`config.mk`:
```
export PLATFORM = asap7
export DESIGN_NAME = f16_fmac_normal_trunc
export DESIGN_NICKNAME = d
export VERILOG_FILES = /design/src/rtl/f16_fmac_normal_trunc.sv
export SDC_FILE = /design/constraint.sdc
export NUM_CORES = 1
export LEC_CHECK = 0
export BUFFER_PORTS_ARGS = -buffer_cell BUFx2_ASAP7_75t_R
export CAP_MARGIN = 10
export CORE_MARGIN = 1
export CORE_UTILIZATION = 50
export CORNER = TC
export CTS_BUF_LIST = BUFx16f_ASAP7_75t_R
export DETAILED_ROUTE_END_ITERATION = 6
export GPL_TIMING_DRIVEN = 0
export PLACE_DENSITY_LB_ADDON = 0.05
export SLEW_MARGIN = 5
export SYNTH_ARGS = -nofsm -noshare
export SYNTH_HDL_FRONTEND = slang
export SYNTH_SLANG_ARGS = --single-unit
```
`constraint.sdc`:
```
# times in ps, capacitances in fF
create_clock -name clk -period 3140 [get_ports clk]
set_clock_uncertainty 5 [all_clocks]
set_input_delay 628 -clock clk [delete_from_list [all_inputs] [get_ports clk]]
set_output_delay 628 -clock clk [all_outputs]
set_load 2 [all_outputs]
```
`src/rtl/f16_fmac_normal_trunc.sv`:
```
// Registered binary16 fused multiply-accumulate (x*y + z) with a single truncating
// rounding step; subnormal inputs and results are flushed to zero.
module f16_fmac_normal_trunc (
  input  logic        clk,
  input  logic        rst,
  input  logic        in_valid,
  input  logic [15:0] x,
  input  logic [15:0] y,
  input  logic [15:0] z,
  output logic        out_valid,
  output logic [15:0] result
);

  logic       sx, sy, sz;
  logic [4:0] ex, ey, ez;
  logic [9:0] fx, fy, fz;

  assign {sx, ex, fx} = x;
  assign {sy, ey, fy} = y;
  assign {sz, ez, fz} = z;

  logic zero_x, zero_y, zero_z;
  logic inf_x, inf_y, inf_z;
  logic nan_any;

  assign zero_x  = (ex == 5'd0);
  assign zero_y  = (ey == 5'd0);
  assign zero_z  = (ez == 5'd0);
  assign inf_x   = (ex == 5'h1f) && (fx == 10'd0);
  assign inf_y   = (ey == 5'h1f) && (fy == 10'd0);
  assign inf_z   = (ez == 5'h1f) && (fz == 10'd0);
  assign nan_any = ((ex == 5'h1f) && (fx != 10'd0)) ||
                   ((ey == 5'h1f) && (fy != 10'd0)) ||
                   ((ez == 5'h1f) && (fz != 10'd0));

  logic [10:0] mx, my, mz;
  logic [21:0] mp, ma;
  logic        sp, prod_zero, prod_inf;
  logic signed [7:0] ep, ez_s;

  assign mx        = zero_x ? 11'd0 : {1'b1, fx};
  assign my        = zero_y ? 11'd0 : {1'b1, fy};
  assign mz        = zero_z ? 11'd0 : {1'b1, fz};
  assign mp        = {11'd0, mx} * {11'd0, my};
  assign ma        = {1'b0, mz, 10'd0};
  assign sp        = sx ^ sy;
  assign prod_zero = zero_x | zero_y;
  assign prod_inf  = inf_x | inf_y;
  assign ep        = $signed({3'b000, ex}) + $signed({3'b000, ey}) - 8'sd15;
  assign ez_s      = $signed({3'b000, ez});

  logic signed [7:0] ep_eff, ez_eff, e_w;
  logic [7:0]        diff;
  logic [21:0]       a_p, a_z;
  logic [22:0]       sum, norm;
  logic              sign_r;
  logic [4:0]        lead;
  logic signed [9:0] e_n;
  logic [15:0]       res_c;

  // NOTE: every signal assigned here gets a default first so no latch is inferred.
  always_comb begin
    // A zero operand borrows the other side's exponent so it never forces a shift.
    ep_eff = prod_zero ? ez_s : ep;
    ez_eff = zero_z ? ep_eff : ez_s;
    e_w    = ep_eff;
    diff   = 8'd0;
    a_p    = mp;
    a_z    = ma;
    if (ep_eff >= ez_eff) begin
      e_w  = ep_eff;
      diff = 8'(ep_eff - ez_eff);
      a_z  = (diff >= 8'd22) ? 22'd0 : (ma >> diff[4:0]);
    end else begin
      e_w  = ez_eff;
      diff = 8'(ez_eff - ep_eff);
      a_p  = (diff >= 8'd22) ? 22'd0 : (mp >> diff[4:0]);
    end

    sum    = 23'd0;
    sign_r = 1'b0;
    if (sp == sz) begin
      sum    = {1'b0, a_p} + {1'b0, a_z};
      sign_r = sp;
    end else if (a_p > a_z) begin
      sum    = {1'b0, a_p - a_z};
      sign_r = sp;
    end else if (a_z > a_p) begin
      sum    = {1'b0, a_z - a_p};
      sign_r = sz;
    end

    lead = 5'd0;
    for (int i = 0; i < 23; i++) begin
      if (sum[i]) lead = 5'(i);
    end
    if (lead >= 5'd20) norm = sum >> (lead - 5'd20);
    else               norm = sum << (5'd20 - lead);
    e_n = {{2{e_w[7]}}, e_w} + {5'd0, lead} - 10'sd20;

    if (nan_any || (inf_x && zero_y) || (inf_y && zero_x) ||
        (prod_inf && inf_z && (sp != sz)))
      res_c = 16'h7e00;
    else if (prod_inf)
      res_c = {sp, 15'h7c00};
    else if (inf_z)
      res_c = {sz, 15'h7c00};
    else if (sum == 23'd0)
      res_c = {sign_r, 15'd0};
    else if (e_n >= 10'sd31)
      res_c = {sign_r, 15'h7c00};
    else if (e_n <= 10'sd0)
      res_c = {sign_r, 15'd0};
    else
      res_c = {sign_r, e_n[4:0], norm[19:10]};
  end

  // NOTE: state registers use non-blocking assignments only.
  always_ff @(posedge clk) begin
    if (rst) begin
      result    <= 16'h0000;
      out_valid <= 1'b0;
    end else if (in_valid) begin
      result    <= res_c;
      out_valid <= 1'b1;
    end else begin
      out_valid <= 1'b0;
    end
  end

endmodule

```
==> impl_metrics.ini, run 1 <==
[run_status]
outcome = finished clean

[timing]
slew-limit-headroom_pct = 46.9
worst_slack_ps = 497
drv_slew = 0
fin_tns_setup_ps = 0
worst_pin_slew_ps = 170
finalHoldViolations = 0
max_freq_mhz = 378
final-setup-viol-count = 0
min_period_ps = 2643
rsz0062_at_grt = no
period_share_pct = 84.2

[routing]
drtIter0Drc = 599
wl_m4_microns = 597
vias_per_cell = 8.95
via_count = 22400
wl_m2_microns = 2540
wl_m3_microns = 4090
dr.pass1.iters = 5
detail-route-antenna-nets = 0
drc = 0
avgRoutedWirePerCell_microns = 3.00
wl_microns = 7500

[global_routing]
grt_pass1_wl_microns = 11100
grt_use_total_pct = 14.8
grt_pass1_vias = 19600
grt.overflow.total = 0
grt_max_degree = 11

[worst_setup_path]
required_ps = 3165
start_kind = primary input
r2r_start = result[7]
worstPathMaxFanout = 10
cp-startpoint = x[14]
setup.worst_path.end_class = flop
critPathMaxStageDelay_ps = 128
worst_path_max_delay_cell = FAx1
critPathArrivalTime_ps = 2667
critical_path_class = in2reg
cpMostUsedCell = FAx1

[logic_synthesis]
synth_cell_type_count = 54
synth-seq-cells = 17
synthFlopType = DFFHQNx1
async_reset_ff_share_pct = 0
syn_nets = 2416
synth_cells = 2275
synth_area_per_cell_sq_um = 0.109
netlist_area_sq_um = 249
yosysSeqAreaShare_pct = 1.99
yosysWarnings = 1

[floorplan]
initial_core_util_pct = 50.5
die_area_sq_um = 591
num_rows = 82
die_w_microns = 24.3
core_sq_um = 493
dieHeight_microns = 24.3
ios = 68

[hold_path]
hold_path.class = reg2reg
hp-start = result[6]

[cts]
numCtsBuffers = 3
cts_tree = built
clkLatencyLatePin_ps = 35
cts_setup_buffers = 0
clock-root-buffer = BUFx16f
clk_pin_slew_worst_paths_ps = 9
cts_sinks = 17
cts_resized = 0
cts_max_level = 1
cts_buffer_depth = 2
postCtsHoldBufs = 0

[place]
portBuffers = 59
gp_congestion = 0.664
hpwl_microns = 6450
dp_slack_ps = 484

[final_layout]
seqCellArea_sq_um = 4.96
antenna_cells = 0
drive_above_1_share_pct = 40.9
area_growth_pct = 4.06
n_fill_cell = 2835
multi_input_area_sq_um = 223
final_nets = 2480

[flow_run]
maxCapViolCount = 0
-- worst paths after layout --
kind               end  slack [ps]  cells past startpoint
max          result[4]         497                     52
min          result[6]          48                      1
max reg2reg  result[7]        2957                      5
min reg2reg  result[6]          48                      1
-- stage by stage --
stage	utilization, %	instance area, sq um	hold WS, ps	instances
CTS	52.5	259	47.9	2502
floorplan	-	249	45.6	2275
global placement	52.3	258	47.2	2498
global route	52.5	259	49.6	2502
detailed placement	52.3	258	47.5	2498
finish	52.5	259	47.7	2502
-- metal layers --
| metal | global-route usage (%) | part of all wire (%) | vias up |
|---|---|---|---|
| M3 | 35.1 | 55 | 1480 |
| M2 | 30.9 | 34 | 12600 |
| M4 | 1.57 | 8.0 | 187 |
| M5 | 3.27 | 3.6 | 8 |
| M1 | - | - | 8135 |
| M7 | 0 | 0.067 | - |
| M6 | 0 | 0.053 | 2 |
-- cell families after synthesis --
| logic type | synth area share (%) |
|---|---|
| AOI/OAI and AO/OA | 36.5 |
| xor gates and xnor gates | 9.71 |
| adders and majority gates | 9.28 |
| buffers and inverters | 8.21 |
| DFF | 1.99 |
| and+or+nand+nor | 34.3 |
-- cells in the mapped netlist (all sizes together), types with 24 or more instances --
cell	n	area share, %
OR4	39	1.6
NAND2	142	5.1
XNOR2	121	7.8
AO32	47	2.2
AOI211	24	1.7
NOR2	81	2.8
MAJ	36	1.9
AO21	157	5.5
BUF	132	4.3
OR3	102	3.6
FA	90	7.4
OA211	73	3.4
OAI21	62	2.9
XOR2	29	1.9
AND2	237	8.4
AND4	38	1.6
AO211	28	2.6
INV	222	3.9
AND3	144	5.1
AOI21	54	2.5
OR2	52	1.8
OA21	119	4.9
AO221	30	1.8
-- state kept, by name (all words and copies together) (netlist names) --
name and flops:
result 16, out_valid 1
-- area by class of cell --
cell class                 instances  share of cell area [%]
tap                              164                    1.85
clock inverter                     1                  0.0169
multi-input combinational       1904                    86.3
inverter                         222                    3.75
clock buffer                       3                   0.372
timing repair buffer              59                    1.66
buffer                           132                    4.14
sequential                        17                    1.92
-- critical path, delay by kind of cell --
| kind | cells | cell delay, ps |
|---|---|---|
| buf+inv | 11 | 298 |
| xor+xnor | 4 | 157 |
| compound gates | 15 | 559 |
| simple gates | 13 | 556 |
| fa+ha+maj | 9 | 438 |
-- layout by cell type (no fill, tap or decap), types with 22 or more instances in the layout --
cell      synthesis  layout
AND2x2          235     235
AND3x1          142     142
AND4x1           38      38
AO211x2          28      28
AO21x1          156     156
AO221x1          29      29
AO31x2           23      23
AO32x1           47      47
AOI211x1         24      24
AOI21x1          54      54
AOI22x1          23      23
BUFx2            95     154
BUFx3            26      26
FAx1             90      90
INVx1           222     223
MAJx2            36      36
NAND2x1         139     139
NOR2x1           81      81
NOR3x1           22      22
OA211x2          73      73
OA21x2          119     119
OAI21x1          62      62
OR2x2            52      52
OR3x1           102     102
OR4x1            39      39
XNOR2x2         116     116
XOR2x2           28      28
Power of run 1 is left out: the tool's default activity adds up to more than one toggle a clock period on the data nets, which glitch-free logic cannot reach.
==> inputs of run 2 (changes only) <==
--- a/config.mk
+++ b/config.mk
@@ -5,6 +5,7 @@
 export SDC_FILE = /design/constraint.sdc
 export NUM_CORES = 1
 export LEC_CHECK = 0
+export ABC_AREA = 1
 export BUFFER_PORTS_ARGS = -buffer_cell BUFx2_ASAP7_75t_R
 export CAP_MARGIN = 10
 export CORE_MARGIN = 1
==> constraint.sdc (replaced) <==
# times in ps, capacitances in fF
create_clock -name clk -period 2690 [get_ports clk]
set_clock_uncertainty 5 [all_clocks]
set_input_delay 538 -clock clk [delete_from_list [all_inputs] [get_ports clk]]
set_output_delay 538 -clock clk [all_outputs]
set_load 2 [all_outputs]
==> run 2 against run 1 <==
Effect of this change: flip-flop and latch count unchanged; non-clock buffer count fell by 61; synthesized area decreased by 7.1%; final cell count is 3.0% higher.
==> impl_metrics.ini, run 2 <==
[worst_setup_path]
worst_path_max_delay_cell = FAx1
setup.worst_path.end_class = flop
critPathMaxStageDelay_ps = 105
rrSetupSlack_ps = 2580
r2r-end = result[11]
required_ps = 2706
reg2reg_depth = 2
critical_path_class = in2reg
critPathArrivalTime_ps = 2518
r2r_start = result[11]
worstPathMaxFanout = 10
start_kind = primary input

[timing]
drv_slew = 0
rsz0062_at_grt = no
fin_tns_setup_ps = 0
slew-limit-headroom_pct = 52.5
max_freq_mhz = 400
final-setup-viol-count = 0
finalHoldViolations = 0
min_period_ps = 2502
holdWs_ps = 56.4
worst_slack_ps = 188
worst_pin_slew_ps = 152
period_share_pct = 93.0

[final_layout]
regMostFlops = result
drive_above_1_share_pct = 23.4
design_area_sq_um = 241
final_cell_mix = INVx1, NOR2x1, NAND2x1
final_common_cell = INVx1
area_growth_pct = 4.39
reg_top3 = result: 16 flops, out_valid: 1 flops
largest_reg_flops = 16
final_nets = 2560
antenna_cells = 0

[hold_path]
holdPathStages = 1
hp-start = result[14]
whs_endpoint = result[14]
hold_path.class = reg2reg

[routing]
avgRoutedWirePerCell_microns = 2.27
via_count = 18700
drc = 0
wl_microns = 5860
dr.pass1.iters = 4
drtIter0Drc = 259
detail-route-antenna-nets = 0
vias_per_cell = 7.24

[logic_synthesis]
synth_cells = 2352
synth_top_area_share_pct = 11.3
synthTopCellsByArea = AOI21x1, OAI21x1, NOR2x1
syn_nets = 2493
synth_cell_type_count = 47
synth_area_per_cell_sq_um = 0.0983
synthFlopType = DFFHQNx1
async_reset_ff_share_pct = 0
yosysMostFrequentCell = INVx1
yosysSeqAreaShare_pct = 2.14
yosysWarnings = 1
netlist_area_sq_um = 231
synth.largest_area_cell = AOI21x1
synth-seq-cells = 17
synth_common_cells = INVx1, NOR2x1, NAND2x1

[cts]
postCtsHoldBufs = 0
clk_pin_slew_worst_paths_ps = 9
clkLatencyLatePin_ps = 36
cts_tree = built
numCtsBuffers = 3
clock-root-buffer = BUFx16f
cts_resized = 0
cts_max_level = 1
cts_setup_buffers = 0
cts_sinks = 17
cts_buffer_depth = 2

[floorplan]
die_area_sq_um = 552
core_sq_um = 457
dieHeight_microns = 23.5
ios = 68
num_rows = 79
initial_core_util_pct = 50.5
die_w_microns = 23.5

[global_routing]
grt_pass1_wl_microns = 9120
grt.overflow.total = 0
grt_use_total_pct = 12.7
grt_max_degree = 11
grt_pass1_vias = 17500

[flow_run]
maxCapViolCount = 0

[run_status]
outcome = finished clean

[place]
dpl_cell_area_sq_um = 240
hpwl_microns = 5360
gp_congestion = 0.624
dp_slack_ps = 153
portBuffers = 62
-- run 2: routing by layer --
metal / global-route usage (%) / wire length [microns] / vias up
M7: 0 / 0 / -
M6: 0 / 0 / 0
M5: 1.87 / 140 / 0
M4: 1.11 / 331 / 87
M3: 30.0 / 3260 / 798
M2: 27.4 / 2130 / 10300
M1: - / - / 7431
-- run 2: metrics by stage --
| stage | util (%) | cells |
|---|---|---|
| 6_report | 52.8 | 2576 |
| 5_1_grt | 52.8 | 2576 |
| 4_1_cts | 52.8 | 2576 |
| 3_5_place_dp | 52.5 | 2572 |
| 3_3_place_gp | 52.5 | 2572 |
| 2_1_floorplan | - | 2352 |
-- run 2: critical path: cells and delay by family --
| family | cells | cell delay [ps] |
|---|---|---|
| adder cells (fa/ha/maj) | 10 | 458 |
| AND/OR/NAND/NOR | 20 | 580 |
| buffers and inverters | 15 | 359 |
| AO/OA/AOI/OAI | 23 | 549 |
-- run 2: worst max path at each step --
stage,from,end,slack [ps]
CTS,x[14],result[1],194
global placement,x[14],result[1],166
floorplan,y[11],result[0],409
detailed placement,x[14],result[2],153
global route,x[10],result[1],94
finish,x[14],result[1],188
-- run 2: logic make-up after synthesis --
family,Yosys count,share of synthesized area [%]
compound gates,711,33.6
xor+xnor,117,8.13
fa+ha+maj,96,8.29
buf+inv,503,10.8
flops,17,2.14
simple gates,908,37.0
-- run 2: final cells by class --
cell class | instances | area [sq um]
buffer | 68 | 5.47
timing repair buffer | 62 | 4.52
sequential | 17 | 4.96
inverter | 435 | 19.5
multi-input combinational | 1832 | 201
clock inverter | 1 | 0.0583
clock buffer | 3 | 0.962
tap | 158 | 4.61
fill | 2761 | 216
Power of run 2 is left out for the same reason.
==> inputs of run 3 (changes only) <==
--- a/config.mk
+++ b/config.mk
@@ -14,7 +14,7 @@
 export CTS_BUF_LIST = BUFx16f_ASAP7_75t_R
 export DETAILED_ROUTE_END_ITERATION = 6
 export GPL_TIMING_DRIVEN = 0
-export PLACE_DENSITY_LB_ADDON = 0.05
+export PLACE_DENSITY = 0.7
 export SLEW_MARGIN = 5
 export SYNTH_ARGS = -nofsm -noshare
 export SYNTH_HDL_FRONTEND = slang
==> run 3 against run 2 <==
Effect of this change: critical path depth is the same; register-to-register slack about the same; cell area is the same; wire length decreased by 5.8%; final cell count stayed put; global-route usage fell by 0.67 points; sequential share of layout area is the same; critical endpoint unchanged; flip-flop and latch count did not move; setup slack worse by 2.8 ps; non-clock buffer count is the same; first-iteration DRC count increased by 15%.
==> impl_metrics.ini, run 3 (synthesis results as in run 2) <==
[cts]
numCtsBuffers = 3
cts_setup_buffers = 0
clkLatencyLatePin_ps = 35
cts_max_level = 1
clk_pin_slew_worst_paths_ps = 10
clock-root-buffer = BUFx16f
cts_buffer_depth = 2
postCtsHoldBufs = 0
cts_resized = 0
cts_tree = built
cts_sinks = 17

[final_layout]
design_area_sq_um = 241
regMostFlops = result
largest_reg_flops = 16
final_nets = 2560
final_common_cell = INVx1
drive_above_1_share_pct = 23.4
n_fill_cell = 2622
final_cell_mix = INVx1, NOR2x1, NAND2x1
reg_top3 = result: 16 flops, out_valid: 1 flops
antenna_cells = 0
area_growth_pct = 4.39

[timing]
fin_tns_setup_ps = 0
finalHoldViolations = 0
slew-limit-headroom_pct = 54.1
worst_pin_slew_ps = 147
period_share_pct = 93.1
min_period_ps = 2505
final-setup-viol-count = 0
max_freq_mhz = 399
worst_slack_ps = 185
rsz0062_at_grt = no
drv_slew = 0

[worst_setup_path]
worst_path_max_delay_cell = FAx1
path_buf_inv = 15
start_kind = primary input
cp-startpoint = x[14]
critPathMaxStageDelay_ps = 106
required_ps = 2705
critical_path_class = in2reg
reg2reg_depth = 2
r2r_start = result[12]
critical-path-top-delay-family = simple AND/OR/NAND/NOR gates
cp_num_cells = 68
critPathArrivalTime_ps = 2521
worstPathMaxFanout = 10
setup.worst_path.end_class = flop

[floorplan]
ios = 68
die_area_sq_um = 552
num_rows = 79
die_w_microns = 23.5
core_sq_um = 457
initial_core_util_pct = 50.5
dieHeight_microns = 23.5

[place]
gp_congestion = 0.624
hpwl_microns = 5040
dpl_cell_area_sq_um = 240
portBuffers = 62
dp_slack_ps = 158

[global_routing]
grt_pass1_wl_microns = 8840
grt_use_total_pct = 12.0
grt_pass1_vias = 17800
grt.overflow.total = 0
grt_max_degree = 11

[routing]
drtIter0Drc = 299
dr.pass1.iters = 4
avgRoutedWirePerCell_microns = 2.14
drc = 0
wl_microns = 5520
via_count = 19000
detail-route-antenna-nets = 0
vias_per_cell = 7.37

[flow_run]
maxCapViolCount = 0

[hold_path]
hold_path.class = reg2reg
hp-start = result[14]
holdPathStages = 1

[run_status]
outcome = finished clean
## run 3: worst paths after layout
kind                                   end  slack [ps]
worst max-delay path             result[1]         185
worst min register to register  result[14]          57
worst max register to register  result[12]        2579
worst min-delay path            result[14]          57
## run 3: area by class of cell
class                      count  area (sq um)  share of cell area [%]
buffer                        68          5.47                    2.27
clock buffer                   3         0.962                   0.399
clock inverter                 1        0.0583                  0.0242
inverter                     435          19.5                    8.10
multi-input combinational   1832           201                    83.4
sequential                    17          4.96                    2.05
tap                          158          4.61                    1.91
timing repair buffer          62          4.52                    1.87
## run 3: worst register-to-register path, delay by kind of cell, from the launching register on
family / cells / stage delay [ps]
DFF: 1 / 52
AOI/OAI and AO/OA: 2 / 41
## run 3: metrics by stage
stage          hold WS [ps]  util (%)  instances
2_1_floorplan          52.5         -       2352
3_3_place_gp           55.5      52.5       2572
3_5_place_dp           55.9      52.5       2572
4_1_cts                56.2      52.8       2576
5_1_grt                61.0      52.8       2576
6_report               56.6      52.8       2576
## run 3: metal layers
metal	GRT usage, %	routed length, microns	vias to the layer above
M1	-	-	7433
M2	26.0	1840	10400
M3	28.5	3080	1028
M6	0	0	0
M5	1.77	136	0
M7	0	0	-
M4	1.02	466	114
Power of run 3 is left out for the same reason.
